$ cat config.mk
export PLATFORM = ihp-sg13g2
export DESIGN_NAME = irq_arbiter
export DESIGN_NICKNAME = d
export VERILOG_FILES = /design/src/rtl/irq_arbiter.sv
export SDC_FILE = /design/constraint.sdc
export NUM_CORES = 1
export LEC_CHECK = 0
export ABC_AREA = 1
export BUFFER_PORTS_ARGS = -buffer_cell sg13g2_buf_1
export CAP_MARGIN = 10
export CORE_MARGIN = 20
export CORE_UTILIZATION = 30
export CTS_CLUSTER_SIZE = 6
export DETAILED_ROUTE_END_ITERATION = 10
export HOLD_SLACK_MARGIN = 0.1
export SYNTH_ARGS = -nofsm -noshare
export SYNTH_HDL_FRONTEND = slang
export SYNTH_SLANG_ARGS = --single-unit
$ cat constraint.sdc
create_clock -name clk -period 2.9 [get_ports clk]
set_clock_uncertainty 0.2 [all_clocks]
set_input_delay 0.87 -clock clk [delete_from_list [all_inputs] [get_ports clk]]
set_output_delay 0.87 -clock clk [all_outputs]
set_load 0.01 [all_outputs]
$ cat src/rtl/irq_arbiter.sv
// Interrupt/trap sequencer between the CLINT and EX: accepts one event in IDLE,
// stalls the pipeline, writes mepc/mcause/mstatus (or mstatus for mret) and redirects fetch.
module irq_arbiter #(
  parameter int          XLEN        = 32,
  parameter logic [11:0] CSR_MSTATUS = 12'h300,
  parameter logic [11:0] CSR_MEPC    = 12'h341,
  parameter logic [11:0] CSR_MCAUSE  = 12'h342
) (
  input  logic            clk,
  input  logic            rst,
  input  logic            timer_irq_i,
  input  logic            soft_irq_i,
  input  logic            ext_irq_i,
  input  logic            inst_valid_i,
  input  logic [XLEN-1:0] inst_addr_i,
  input  logic            ecall_i,
  input  logic            ebreak_i,
  input  logic            mret_i,
  input  logic [XLEN-1:0] mstatus_i,
  input  logic [XLEN-1:0] mie_i,
  input  logic [XLEN-1:0] mtvec_i,
  input  logic [XLEN-1:0] mepc_i,
  output logic            hold_o,
  output logic            csr_we_o,
  output logic [11:0]     csr_waddr_o,
  output logic [XLEN-1:0] csr_wdata_o,
  output logic            jump_o,
  output logic [XLEN-1:0] jump_addr_o
);

  typedef enum logic [2:0] {
    IDLE, WR_MEPC, WR_MCAUSE, WR_MSTATUS, MRET_WR, JUMP
  } state_t;

  state_t          state_q;
  logic [XLEN-1:0] epc_q;
  logic [XLEN-1:0] cause_q;
  logic            is_mret_q;

  logic            accept_trap;
  logic            accept_mret;
  logic [XLEN-1:0] cause_d;
  logic [XLEN-1:0] trap_mstatus;
  logic [XLEN-1:0] mret_mstatus;
  logic            unused_bits;

  // Only the MSIE/MTIE/MEIE bits of mie and the aligned part of mtvec matter.
  assign unused_bits = ^{mie_i, mtvec_i[1:0]};

  always_comb begin
    accept_trap = 1'b0;
    accept_mret = 1'b0;
    cause_d     = '0;
    if (state_q == IDLE && inst_valid_i && !rst) begin
      if (ecall_i) begin
        accept_trap = 1'b1;
        cause_d     = XLEN'(11);
      end else if (ebreak_i) begin
        accept_trap = 1'b1;
        cause_d     = XLEN'(3);
      end else if (mret_i) begin
        accept_mret = 1'b1;
      end else if (mstatus_i[3] && mie_i[11] && ext_irq_i) begin
        accept_trap = 1'b1;
        cause_d     = {1'b1, (XLEN-1)'(11)};
      end else if (mstatus_i[3] && mie_i[3] && soft_irq_i) begin
        accept_trap = 1'b1;
        cause_d     = {1'b1, (XLEN-1)'(3)};
      end else if (mstatus_i[3] && mie_i[7] && timer_irq_i) begin
        accept_trap = 1'b1;
        cause_d     = {1'b1, (XLEN-1)'(7)};
      end
    end
  end

  always_comb begin
    trap_mstatus    = mstatus_i;
    trap_mstatus[7] = mstatus_i[3];
    trap_mstatus[3] = 1'b0;
    mret_mstatus    = mstatus_i;
    mret_mstatus[3] = mstatus_i[7];
    mret_mstatus[7] = 1'b1;
  end

  always_ff @(posedge clk) begin
    if (rst) begin
      state_q   <= IDLE;
      epc_q     <= '0;
      cause_q   <= '0;
      is_mret_q <= 1'b0;
    end else begin
      case (state_q)
        IDLE: begin
          if (accept_trap) begin
            epc_q     <= inst_addr_i;
            cause_q   <= cause_d;
            is_mret_q <= 1'b0;
            state_q   <= WR_MEPC;
          end else if (accept_mret) begin
            epc_q     <= inst_addr_i;
            is_mret_q <= 1'b1;
            state_q   <= MRET_WR;
          end
        end
        WR_MEPC:    state_q <= WR_MCAUSE;
        WR_MCAUSE:  state_q <= WR_MSTATUS;
        WR_MSTATUS: state_q <= JUMP;
        MRET_WR:    state_q <= JUMP;
        JUMP:       state_q <= IDLE;
        default:    state_q <= IDLE;
      endcase
    end
  end

  // Write strobes and redirect decode straight from the state flop; mstatus/mepc
  // are taken live in the cycle they are used.
  always_comb begin
    csr_we_o    = 1'b0;
    csr_waddr_o = '0;
    csr_wdata_o = '0;
    jump_o      = 1'b0;
    jump_addr_o = '0;
    case (state_q)
      WR_MEPC: begin
        csr_we_o    = 1'b1;
        csr_waddr_o = CSR_MEPC;
        csr_wdata_o = epc_q;
      end
      WR_MCAUSE: begin
        csr_we_o    = 1'b1;
        csr_waddr_o = CSR_MCAUSE;
        csr_wdata_o = cause_q;
      end
      WR_MSTATUS: begin
        csr_we_o    = 1'b1;
        csr_waddr_o = CSR_MSTATUS;
        csr_wdata_o = trap_mstatus;
      end
      MRET_WR: begin
        csr_we_o    = 1'b1;
        csr_waddr_o = CSR_MSTATUS;
        csr_wdata_o = mret_mstatus;
      end
      JUMP: begin
        jump_o      = 1'b1;
        jump_addr_o = is_mret_q ? mepc_i : {mtvec_i[XLEN-1:2], 2'b00};
      end
      default: ;
    endcase
  end

  assign hold_o = (state_q != IDLE) || accept_trap || accept_mret;

endmodule

$ cat ihp-sg13g2_excerpts/config.mk
# From ihp-sg13g2/config.mk (excerpt)
# The design's config.mk overrides what is set with ?=.
export DONT_USE_CELLS += \
sg13g2_lgcp_1 \
sg13g2_sighold \
sg13g2_slgcp_1 \
sg13g2_dfrbp_2
export IO_PLACER_V ?= Metal2
export IO_PLACER_H ?= Metal3
export MIN_ROUTING_LAYER    ?= Metal2
export MAX_ROUTING_LAYER    ?= Metal5
$ cat ihp-sg13g2_excerpts/tech.lef
# From ihp-sg13g2/lef/sg13g2_tech.lef (excerpt)
LAYER Metal2
  TYPE ROUTING ;
  DIRECTION VERTICAL ;
  PITCH 0.48 ;
  WIDTH 0.20 ;
END Metal2
LAYER Metal3
  TYPE ROUTING ;
  DIRECTION HORIZONTAL ;
  PITCH 0.42 ;
  WIDTH 0.20 ;
END Metal3
LAYER Metal4
  TYPE ROUTING ;
  DIRECTION VERTICAL ;
  PITCH 0.48 ;
  WIDTH 0.20 ;
END Metal4
LAYER Metal5
  TYPE ROUTING ;
  DIRECTION HORIZONTAL ;
  PITCH 0.42 ;
  WIDTH 0.20 ;
END Metal5
# From ihp-sg13g2/lef/sg13g2_stdcell.lef (excerpt)
SITE CoreSite
  CLASS CORE ;
  SIZE 0.48 BY 3.78 ;
END CoreSite
$ cat ihp-sg13g2_excerpts/setRC.tcl
# From ihp-sg13g2/setRC.tcl (excerpt)
# Resistance in kohm and capacitance in pF, per um of wire. Final timing uses extracted values instead.
set_layer_rc -layer Metal2 -resistance 2.53519E-03 -capacitance 1.69121E-04
set_layer_rc -layer Metal3 -resistance 1.54329E-03 -capacitance 1.82832E-04
set_layer_rc -layer Metal4 -resistance 6.31424E-04 -capacitance 1.66454E-04
set_layer_rc -layer Metal5 -resistance 6.84051E-04 -capacitance 8.57431E-05
set_wire_rc -signal -resistance 2.07259E-03 -capacitance 1.73072E-04
set_wire_rc -clock -resistance 2.48603E-03 -capacitance 1.44812E-04
$ cat ihp-sg13g2_excerpts/cells.lib
/* Parts of the Liberty data used for synthesis and timing (excerpt, values as in the source).
   Cells: for some kinds of gate, the type with the most total area after synthesis (run 1). Some
   cells of the worst setup path after synthesis (run 1) are included. Delay tables are given for
   some arcs of that path. Everything else is left out. */
/* ihp-sg13g2/lib/sg13g2_stdcell_typ_1p20V_25C.lib */
library (sg13g2_stdcell_typ_1p20V_25C) {
  delay_model : table_lookup;
  capacitive_load_unit (1,pf);
  leakage_power_unit : "1pW";
  time_unit : "1ns";
  voltage_unit : "1V";
  input_threshold_pct_fall : 50;
  input_threshold_pct_rise : 50;
  nom_temperature : 25;
  nom_voltage : 1.2;
  output_threshold_pct_fall : 50;
  output_threshold_pct_rise : 50;
  slew_lower_threshold_pct_fall : 20;
  slew_lower_threshold_pct_rise : 20;
  slew_upper_threshold_pct_fall : 80;
  slew_upper_threshold_pct_rise : 80;
  operating_conditions (sg13g2_stdcell_typ_1p20V_25C) {
    process : 1;
    temperature : 25;
    voltage : 1.2;
  }
  lu_table_template (TIMING_DELAY_7x7ds1) {
    variable_1 : input_net_transition;
    variable_2 : total_output_net_capacitance;
  }
  cell (sg13g2_buf_4) {
    area : 14.5152;
    pin (X) {
      direction : "output";
      function : "A";
      timing () {
        related_pin : "A";
        timing_sense : positive_unate;
        timing_type : combinational;
        cell_rise (TIMING_DELAY_7x7ds1) {
          index_1 ("0.0186, 0.0966, 0.174, 0.3294, 0.6408, 1.263, 2.5074");
          index_2 ("0.001, 0.0936, 0.156, 0.2592, 0.432, 0.72, 1.2");
          values ( \
            "0.0708627, 0.146472, 0.190494, 0.262318, 0.382614, 0.582578, 0.915767", \
            "0.112562, 0.189354, 0.233147, 0.305124, 0.425221, 0.625319, 0.958699", \
            "0.142069, 0.221334, 0.264958, 0.336668, 0.456993, 0.657009, 0.989728", \
            "0.186016, 0.270647, 0.313167, 0.384914, 0.504516, 0.704125, 1.03711", \
            "0.250398, 0.343617, 0.387176, 0.458528, 0.576566, 0.774763, 1.10751", \
            "0.343592, 0.452729, 0.497676, 0.567669, 0.685707, 0.882699, 1.21466", \
            "0.476174, 0.609273, 0.659483, 0.731131, 0.84833, 1.04444, 1.3752" \
          );
        }
      }
    }
    pin (A) {
      direction : "input";
      capacitance : 0.00370215;
    }
  }
  cell (sg13g2_dfrbpq_1) {
    area : 48.9888;
    cell_leakage_power : 510.516;
    pin (Q) {
      direction : "output";
      function : "IQ";
    }
    pin (CLK) {
      direction : "input";
      capacitance : 0.00276968;
    }
    pin (D) {
      direction : "input";
      capacitance : 0.00141962;
    }
    pin (RESET_B) {
      direction : "input";
      capacitance : 0.00508666;
    }
    ff (IQ,IQN) {
      clear : "RESET_B'";
      clocked_on : "CLK";
      next_state : "D";
    }
  }
  cell (sg13g2_nand2_1) {
    area : 7.2576;
    cell_leakage_power : 81.2456;
    pin (Y) {
      direction : "output";
      function : "!(A*B)";
    }
    pin (A) {
      direction : "input";
      capacitance : 0.00288593;
    }
    pin (B) {
      direction : "input";
      capacitance : 0.00297812;
    }
  }
  cell (sg13g2_nand3_1) {
    area : 9.072;
    pin (Y) {
      direction : "output";
      function : "!(A*B*C)";
      timing () {
        related_pin : "B";
        timing_sense : negative_unate;
        timing_type : combinational;
        cell_fall (TIMING_DELAY_7x7ds1) {
          index_1 ("0.0186, 0.0966, 0.174, 0.3294, 0.6408, 1.263, 2.5074");
          index_2 ("0.001, 0.0234, 0.039, 0.0648, 0.108, 0.18, 0.3");
          values ( \
            "0.0533148, 0.188643, 0.281644, 0.435409, 0.692412, 1.12095, 1.83511", \
            "0.0793009, 0.223065, 0.316535, 0.470481, 0.727995, 1.15692, 1.87092", \
            "0.0964369, 0.254611, 0.349713, 0.504202, 0.761771, 1.19054, 1.9057", \
            "0.119542, 0.308527, 0.411013, 0.569884, 0.82877, 1.25777, 1.97299", \
            "0.151558, 0.395689, 0.514605, 0.689952, 0.960926, 1.39386, 2.10871", \
            "0.19783, 0.52577, 0.675432, 0.886294, 1.19177, 1.65365, 2.38264", \
            "0.268195, 0.709684, 0.911292, 1.18024, 1.55747, 2.09096, 2.88425" \
          );
        }
      }
    }
    pin (A) {
      direction : "input";
      capacitance : 0.00287977;
    }
    pin (B) {
      direction : "input";
      capacitance : 0.00300949;
    }
    pin (C) {
      direction : "input";
      capacitance : 0.00297917;
    }
  }
  cell (sg13g2_o21ai_1) {
    area : 9.072;
    cell_leakage_power : 126.64;
    pin (Y) {
      direction : "output";
      function : "!((A1+A2)*B1)";
      timing () {
        related_pin : "A2";
        timing_sense : negative_unate;
        timing_type : combinational;
        cell_rise (TIMING_DELAY_7x7ds1) {
          index_1 ("0.0186, 0.0966, 0.174, 0.3294, 0.6408, 1.263, 2.5074");
          index_2 ("0.001, 0.0234, 0.039, 0.0648, 0.108, 0.18, 0.3");
          values ( \
            "0.0584838, 0.216364, 0.323736, 0.501108, 0.797254, 1.29094, 2.11355", \
            "0.0878974, 0.251992, 0.359716, 0.537206, 0.834034, 1.32767, 2.1505", \
            "0.108542, 0.286795, 0.394957, 0.572486, 0.869307, 1.3633, 2.186", \
            "0.138326, 0.351492, 0.466028, 0.646014, 0.942668, 1.43697, 2.25916", \
            "0.182284, 0.454787, 0.590403, 0.787454, 1.09313, 1.58775, 2.4096", \
            "0.246029, 0.602823, 0.773941, 1.01491, 1.36082, 1.8818, 2.7062", \
            "0.341258, 0.812032, 1.03885, 1.34698, 1.78162, 2.39048, 3.28783" \
          );
        }
      }
    }
    pin (A1) {
      direction : "input";
      capacitance : 0.00337155;
    }
    pin (A2) {
      direction : "input";
      capacitance : 0.0033406;
    }
    pin (B1) {
      direction : "input";
      capacitance : 0.00320963;
    }
  }
}
---- Cells and area after synthesis (run 1), for the excerpt's cell types ----
cells by type
  library cell                   number  area (um^2)
  dfrbpq_1                       40      1959.6
  nand2_1                        107     776.6
  o21ai_1                        65      589.7
  nand3_1                        41      372.0
  buf_4                          1       14.5
  types not in the excerpt (15)  167     1253.7
  total                          421     4965.9

---- Worst setup path after synthesis (run 1), arc by arc ----
No wires, ideal clock.
launch
  path kind ............................... input to output
  arrival at the input port ............... 0.8700 ns
arcs
  library cell  pins   transitions  slew at the input (ns)  load (pF)  cell delay (ns)
  nand3_1       C->Y   fall->rise   0.0000                  0.0086     0.0450
  nand3_1       B->Y   rise->fall   0.0514                  0.0089     0.1132
  o21ai_1       A2->Y  fall->rise   0.0992                  0.0084     0.1433
  buf_4         A->X   rise->rise   0.1272                  0.0551     0.1696
  nand2_2       A->Y   rise->fall   0.0733                  0.0128     0.0722
at the end point
  arrival ................................. 1.4134 ns
  required time ........................... 1.8300 ns
  slack ................................... 0.4166 ns

==> impl_metrics.toml, run 1 <==
[setup_path]
worstSetupStartpoint = "mstatus_i[3]"
cp_slowest_cell = "o21ai_1"
timing.rr.start = "state_q[2]"
end_kind = "output port"
cpPeakStageDelay_ns = 0.18
crit_required_ns = 1.83
crit_chain = "buf_1 -> nand3_1 -> nand3_1 -> o21ai_1 -> nand2_2 -> buf_1"
critPathLaunchType = "input port"
regToRegSetupSlack_ns = 1.14
worstPathMaxFanout = 4
arrival_ns = 1.56
path_class = "input port to output port"

[grt]
grt_pass1_wl_um = 23100
overflow = 0
first_global_vias = 3433
antenna_found_initial = 0
grt_max_degree = 9
track_usage_pct = 7.208

[floorplan]
ios = 248
initial_core_util_pct = 31.06
num_rows = 33
core_region_area_um2 = 15990
die_w_um = 168.7
die_h_um = 168.7
num_tap_cells = 0
die-area_um2 = 28450

[yosys]
netlist_area_um2 = 4966
ys_seq_area_share_pct = 39.46
synth_cells = 421
synth_cell_types = 20
synth_top_area_cell = "dfrbpq_1"
synth_area_leaders = "dfrbpq_1, nand2_1, o21ai_1"
synth_top_area_share_pct = 39.46
synth-seq-cells = 40
syn_area_per_cell_um2 = 11.80
yosysWarnings = 1

[power_and_ir_drop]
ir_drop_uv = 2101
p_leak_nw = 577.2
power_frac_clock_pct = 12.5
power_frac_comb_pct = 35.8
power_mw = 1.846
p_sw_share_pct = 31.74
pwr_density_cell_nw_per_um2 = 265.4
internal_power_mw = 1.260
pwr-share-seq_pct = 51.7
power_switching_mw = 0.5861

[cells_and_area]
fill_cells = 1077
final_common_cell = "buf_1"
drive_gt1_share_pct = 2.312
layout_common_cells = "buf_1, nand2_1, inv_1, o21ai_1, nand3_1"
nets = 863
final_area_um2 = 6956
fin_util_pct = 43.51
n_antenna_cell = 0
area_growth_pct = 40.08

[job]
max-cap-violations = 0

[drt]
routed_wl_um = 15570
drt-wirelength-per-cell_um = 22.51
ant_nets = 0
via_count = 3328
dr.pass1.iters = 4
drc = 0
drt-initial-drc-count = 121
viasPerCell = 4.809

[placed_design]
dpl.hpwl_um = 13700
placed_area_um2 = 6793
preCtsSetupSlack_ns = 0.2862
place_congestion = 0.6218
io_buffers = 209

[sta]
period_minus_slack_ns = 2.626
worst_slew_pin_slew_ns = 0.4431
final_hold_viol_count = 0
fin_crit_sh_pct = 90.55
slew_viol_final = 0
max_freq_ghz = 0.3808
setup_viol = 0
final.setup.worst_slack_ns = 0.2740
tns_ns = 0
rsz0062_at_grt = "no"
drv_fanout = 0
maxSlewHeadroom_pct = 82.33

[clock_tree]
numCtsBuffers = 9
clock_sinks = 40
clock_path_buffers = 2
cts.clk_slew.worst_paths_ns = 0.04
clkLatencyLatePin_ns = 0.22
cts-root-buf = "buf_4"
htreeDepth = 3
cts_tree = "done"
cts_resized = 0

[status]
status = "finished, final reports clean"

[min_path]
hold_path.class = "register to register"
hp-start = "epc_q[27]"
==> worst max-delay path, delay by kind of cell <==
kind / cells / cell delay (ns)
AOI/OAI and AO/OA: 1 / 0.18
buffers and inverters: 2 / 0.19
and+or+nand+nor: 3 / 0.32
==> cell type report <==
cell class                      count  area [um^2]  area share [%]
Sequential cell                    40         1960           28.17
Clock buffer                        9        130.6           1.878
Multi-Input combinational cell    268         2248           32.32
Tie cell                           47        341.1           4.903
Timing Repair Buffer              253         1867           26.84
Inverter                           75        410.1           5.895
==> worst paths after layout <==
kind | end | depth (start not counted)
max reg2reg | epc_q[25] | 9
max | hold_o | 6
min reg2reg | epc_q[27] | 2
min | epc_q[27] | 2
==> cells in the mapped netlist, drive strengths merged <==
cell type,count
tielo,1
nand4,1
a22oi,2
nand3,41
o21ai,65
and3,2
buf,36
nor2,6
nor3,5
inv,75
dfrbpq,40
a21oi,37
tiehi,1
nand2,108
and2,1
==> stage by stage <==
stage	hold WS, ns	instances
2_1_floorplan	0.07108	466
3_3_place_gp	0.08198	681
3_5_place_dp	0.08748	681
4_1_cts	0.1005	692
5_1_grt	0.1183	692
6_report	0.09613	692
==> power groups by stage <==
stage	Combinational (mW)	Sequential [mW]	Clock, mW
after global routing	0.747	0.964	0.262
after global placement	0.647	0.962	0
after detailed placement	0.664	0.965	0
final	0.661	0.954	0.231
after floorplan	0.405	0.949	0
after CTS	0.675	0.955	0.240
==> logic make-up (layout without fill, tap and decap cells) <==
logic type / Yosys count / count (layout) / synth area share (%)
DFF: 40 / 40 / 39.46
other: 2 / 47 / 0.2923
AOI/OAI and AO/OA: 104 / 104 / 19.07
buffers and inverters: 111 / 337 / 14.98
and+or+nand+nor: 164 / 164 / 26.20
==> routing by layer <==
layer | routed length, um | share of wire [%] | track usage (%)
Metal3 | 8224 | 53 | 13.20
Metal2 | 7071 | 45 | 15.87
Metal4 | 278 | 1.8 | 0
Metal5 | 0 | 0 | 0
==> flip-flops by register name (all words and copies together), names as in the netlist <==
| signal | cells |
|---|---|
| cause_q | 4 |
| epc_q | 32 |
| is_mret_q | 1 |
| state_q | 3 |
==> what timing repair did <==
item | CTS | global route
hold buffers | 2 | 0
setup endpoints to repair | 0 | 0
hold endpoints to repair | 2 | 0
setup buffers | 0 | 0
Power figures use the tool's default switching activity.
==> run 2: changes to the inputs <==
--- a/config.mk
+++ b/config.mk
@@ -6,7 +6,7 @@
 export NUM_CORES = 1
 export LEC_CHECK = 0
 export ABC_AREA = 1
-export BUFFER_PORTS_ARGS = -buffer_cell sg13g2_buf_1
+export BUFFER_PORTS_ARGS = -buffer_cell sg13g2_buf_4
 export CAP_MARGIN = 10
 export CORE_MARGIN = 20
 export CORE_UTILIZATION = 30
==> run 2 against run 1 <==
Against the previous run:
- clock-buffer cell count is the same
- critical path depth is the same
- via count shrank 3.1%
- sequential share of layout area shrank 5.0 points
- register-to-register slack gained 0.02 ns
- utilization grew 9.4 points
- highest routed layer unchanged
==> impl_metrics.toml, run 2 (synthesized netlist as in run 1, its figures left out) <==
[setup_path]
end_kind = "output port"
crit_buf_inv = 2
cpPeakStageDelay_ns = 0.17
crit_required_ns = 1.83
path_class = "input port to output port"
arrival_ns = 1.50
worstPathMaxFanout = 4
critPathLaunchType = "input port"
path_delay_family = "simple AND/OR/NAND/NOR gates"
worstSetupStartpoint = "mstatus_i[3]"
cp_slowest_cell = "o21ai_1"
crit_chain = "buf_4 -> nand3_1 -> nand3_1 -> o21ai_1 -> nand2_2 -> buf_4"
timing.rr.start = "state_q[2]"

[grt]
first_global_vias = 3466
antenna_found_initial = 0
grt_max_degree = 9
grt_pass1_wl_um = 24260
track_usage_pct = 7.643
overflow = 0

[cells_and_area]
layout_common_cells = "buf_4, nand2_1, inv_1, o21ai_1, nand3_1"
final_area_um2 = 8457
fin_cells = 690
fill_cells = 980
final_common_cell = "buf_4"
n_antenna_cell = 0
nets = 861
fin_util_pct = 52.90
area.sequential_um2 = 1960
top_register = "epc_q"
largestRegisters = "epc_q x32, cause_q x4, state_q x3"
area_growth_pct = 70.30
drive_gt1_share_pct = 32.17
multiInputGateArea_um2 = 2248
largest_register_ffs = 32

[sta]
slew_viol_final = 0
worst_slew_pin_slew_ns = 0.4990
fin_crit_sh_pct = 88.50
maxSlewHeadroom_pct = 80.10
rsz0062_at_grt = "no"
max_freq_ghz = 0.3896
setup_viol = 0
drv_fanout = 0
final.setup.worst_slack_ns = 0.3336
tns_ns = 0
final_hold_viol_count = 0
period_minus_slack_ns = 2.566

[floorplan]
die-area_um2 = 28450
core_region_area_um2 = 15990
num_rows = 33
initial_core_util_pct = 31.06
die_w_um = 168.7
ios = 248
die_h_um = 168.7
num_tap_cells = 0

[placed_design]
place_congestion = 0.6257
preCtsSetupSlack_ns = 0.3563
io_buffers = 209
dpl.hpwl_um = 14410
place_inst = 678
placed_area_um2 = 8277

[drt]
dr.pass1.iters = 4
routed_wl_um = 16200
via_count = 3226
drt-initial-drc-count = 119
viasPerCell = 4.675
drc = 0
drt-wirelength-per-cell_um = 23.48
ant_nets = 0

[job]
max-cap-violations = 0

[power_and_ir_drop]
pwr_density_cell_nw_per_um2 = 241.8
ir_drop_uv = 6335
p_leak_nw = 529.3

[min_path]
hp-start = "epc_q[21]"
hold_path.class = "register to register"

[clock_tree]
cts.clk_slew.worst_paths_ns = 0.04
cts_tree = "done"
clkLatencyLatePin_ns = 0.22
cts-root-buf = "buf_4"
cts_resized = 0
numCtsBuffers = 9
clock_path_buffers = 2
clock_sinks = 40
htreeDepth = 3

[status]
status = "finished, final reports clean"
## run 2: cell count changes in the layout (fill, tap and decap cells not counted), sizes merged
cell	delta
dlygate4sd3	+1
buf	-3
## run 2: path summary, 6_finish.rpt
check	end	slack, ns	cells after the start
setup / recovery	hold_o	0.33	6
hold / removal	epc_q[21]	0.1	2
setup reg to reg	epc_q[20]	1.16	9
hold reg to reg	epc_q[21]	0.1	2
## run 2: area by class of cell
type,count,share of cell area (%)
Clock buffer,9,1.545
Inverter,75,4.849
Sequential cell,40,23.17
Tie cell,47,4.033
Multi-Input combinational cell,268,26.58
Timing Repair Buffer,251,39.82
## run 2: layer usage
metal | up-vias | track usage [%] | share of wire, % | wire length, um
Metal2 | 1361 | 16.59 | 46 | 7420
Metal4 | 0 | 0 | 0.51 | 83
Metal3 | 20 | 14.18 | 54 | 8698
Metal1 | 1845 | - | - | -
Metal5 | - | 0 | 0 | 0
## run 2: power by group
part	switching (mW)	internal, mW	total (mW)
Clock	0.120	0.114	0.234
Sequential	0.0437	0.910	0.954
Combinational	0.431	0.425	0.856
Total	0.595	1.45	2.04
## run 2: worst register-to-register path, stage delays in order, from the launching register on
cell	delay (ns)
dfrbpq_1	0.20
inv_1	0.06
nand3_1	0.12
nor3_2	0.17
o21ai_1	0.12
buf_1	0.15
buf_1	0.16
buf_1	0.15
buf_1	0.16
o21ai_1	0.11
## run 2: through the flow
| step | hold WS [ns] | total power [mW] |
|---|---|---|
| after detailed placement | 0.08657 | 1.825 |
| after floorplan | 0.07108 | 1.353 |
| after CTS | 0.1009 | 2.072 |
| after global placement | 0.08246 | 1.811 |
| after global routing | 0.1112 | 2.180 |
| final | 0.09505 | 2.045 |
## run 2: timing repair
item	CTS	global route
setup endpoints to repair	0	0
hold buffers	3	0
endpoints found under the hold margin	3	0
setup buffers	0	0
==> run 3: changes to the inputs <==
--- a/config.mk
+++ b/config.mk
@@ -8,11 +8,12 @@
 export ABC_AREA = 1
 export BUFFER_PORTS_ARGS = -buffer_cell sg13g2_buf_4
 export CAP_MARGIN = 10
-export CORE_MARGIN = 20
 export CORE_UTILIZATION = 30
+export CTS_BUF_LIST = sg13g2_buf_2 sg13g2_buf_4 sg13g2_buf_8
 export CTS_CLUSTER_SIZE = 6
 export DETAILED_ROUTE_END_ITERATION = 10
 export HOLD_SLACK_MARGIN = 0.1
+export SKIP_LAST_GASP = 1
 export SYNTH_ARGS = -nofsm -noshare
 export SYNTH_HDL_FRONTEND = slang
 export SYNTH_SLANG_ARGS = --single-unit
==> run 3 against run 2 <==
Against the previous run:
- sequential share of layout area increased by 0.11 points
- non-clock buffer count is 4 lower
- setup slack got worse by 0.044 ns
- design area fell by 0.49%
- routed wire length fell by 1.5%
- largest cell class unchanged
- sequential power about the same
- via count is 0.34% higher
- clock-buffer cell count unchanged
- combinational power down 0.5%
- cell count is 0.58% lower
- utilization decreased by 0.26 points
- largest power group unchanged
==> impl_metrics.toml, run 3 (synthesized netlist as in run 1, its figures left out) <==
[cells_and_area]
largestRegisters = "epc_q x32, cause_q x4, state_q x3"
fill_cells = 976
n_antenna_cell = 0
area.sequential_um2 = 1960
nets = 857
final_common_cell = "buf_4"
multiInputGateArea_um2 = 2248
drive_gt1_share_pct = 32.36
layout_common_cells = "buf_4, nand2_1, inv_1, o21ai_1, nand3_1"
top_register = "epc_q"
largest_register_ffs = 32
area_growth_pct = 69.46

[drt]
drt-initial-drc-count = 122
drt-wirelength-per-cell_um = 23.26
via_count = 3237
viasPerCell = 4.719
dr.pass1.iters = 4
ant_nets = 0
routed_wl_um = 15960
drc = 0

[floorplan]
ios = 248
initial_core_util_pct = 31.06
num_rows = 33
core_region_area_um2 = 15990
num_tap_cells = 0
die_w_um = 163.7
die_h_um = 163.7
die-area_um2 = 26780

[placed_design]
dpl.hpwl_um = 14180
place_congestion = 0.5709
preCtsSetupSlack_ns = 0.3534
io_buffers = 209

[clock_tree]
numCtsBuffers = 9
clock_sinks = 40
cts.clk_slew.worst_paths_ns = 0.04
cts_resized = 0
cts_setup_buffers = 0
cts-root-buf = "buf_4"
cts_tree = "done"
clock_path_buffers = 2
htreeDepth = 3
clkLatencyLatePin_ns = 0.22

[power_and_ir_drop]
pwr_density_cell_nw_per_um2 = 242.5
power_frac_clock_pct = 11.4
pwr-share-seq_pct = 46.8
power_switching_mw = 0.5970
internal_power_mw = 1.443
p_leak_nw = 531.2
ir_drop_uv = 5273
p_sw_share_pct = 29.25
power_frac_comb_pct = 41.8

[min_path]
hold_path.class = "register to register"

[sta]
final.setup.worst_slack_ns = 0.2892
drv_fanout = 0
maxSlewHeadroom_pct = 82.09
period_minus_slack_ns = 2.611
worst_slew_pin_slew_ns = 0.4490
max_freq_ghz = 0.3830
setup_viol = 0
rsz0062_at_grt = "no"
tns_ns = 0
slew_viol_final = 0
fin_crit_sh_pct = 90.03
final_hold_viol_count = 0

[setup_path]
crit_required_ns = 1.83
worstPathMaxFanout = 8
path_class = "register to output port"
cp_common_cell = "buf_4"
cp_slowest_cell = "nor3_1"
crit_buf_inv = 4
arrival_ns = 1.54
path_delay_family = "buffers and inverters"
crit_chain = "inv_1 -> nor3_1 -> a21oi_1 -> buf_4 -> buf_1 -> o21ai_1 -> buf_4"
end_kind = "output port"
regToRegSetupSlack_ns = 1.13
cpPeakStageDelay_ns = 0.23
critPathLaunchType = "register"

[grt]
grt_pass1_wl_um = 23710
antenna_found_initial = 0
overflow = 0
grt_max_degree = 9
track_usage_pct = 7.922
first_global_vias = 3591

[job]
max-cap-violations = 0

[status]
status = "finished, final reports clean"
[run 3: cell count changes in the layout (fill, tap and decap cells not counted)]
| cell | previous run | this run |
|---|---|---|
| buf_1 | 38 | 36 |
| buf_2 | 1 | 0 |
| buf_4 | 218 | 219 |
| dlygate4sd3_1 | 3 | 1 |
[run 3: power groups by stage]
stage	combinational [mW]	clock, mW	sequential, mW
after floorplan	0.405	0	0.949
after global placement	0.838	0	0.963
after detailed placement	0.859	0	0.966
after CTS	0.865	0.243	0.957
after global routing	0.948	0.265	0.965
final	0.852	0.233	0.955
[run 3: timing repair]
item / in CTS / in global routing
setup endpoints to repair: 0 / 0
hold endpoints to repair: 1 / 0
hold buffers: 1 / 0
[run 3: layout make-up]
cell class / instances / share of cell area [%]
tie cells: 47 / 4.053
clock buffers: 9 / 1.552
flip-flops and latches: 40 / 23.29
multi-input cells: 268 / 26.71
inverters: 75 / 4.873
repair buffers: 247 / 39.52
[run 3: final timing paths]
check | startpoint | endpoint | depth (start not counted)
min reg2reg | epc_q[13] | epc_q[13] | 2
min | epc_q[13] | epc_q[13] | 2
max reg2reg | state_q[0] | epc_q[18] | 10
max | state_q[2] | csr_wdata_o[9] | 7
[run 3: worst register-to-register path, stage delays in order (launching register included)]
cell and delay (ns):
dfrbpq_1 0.21, inv_1 0.05, nand3_1 0.13, nor3_2 0.17, o21ai_1 0.12, buf_1 0.17, buf_1 0.16, buf_1 0.16
buf_1 0.17, nand3_1 0.07, o21ai_1 0.05
[run 3: layer usage]
layer	part of all wire [%]	routed length [um]	up-vias	track usage (%)
Metal3	53	8411	15	14.55
Metal2	47	7447	1385	17.33
Metal1	-	-	1837	-
Metal4	0.61	98	0	0
Metal5	0	0	-	0
[run 3: through the flow]
step / cells / hold slack [ns] / utilization [%] / power (mW) / cell area [um^2]
floorplan: 466 / 0.07108 / - / 1.353 / 5293
global placement: 676 / 0.08104 / 51.72 / 1.802 / 8268
detailed placement: 676 / 0.08638 / 51.72 / 1.825 / 8268
CTS: 686 / 0.1010 / 52.64 / 2.064 / 8415
global route: 686 / 0.1141 / 52.64 / 2.178 / 8415
finish: 686 / 0.09655 / 52.64 / 2.041 / 8415
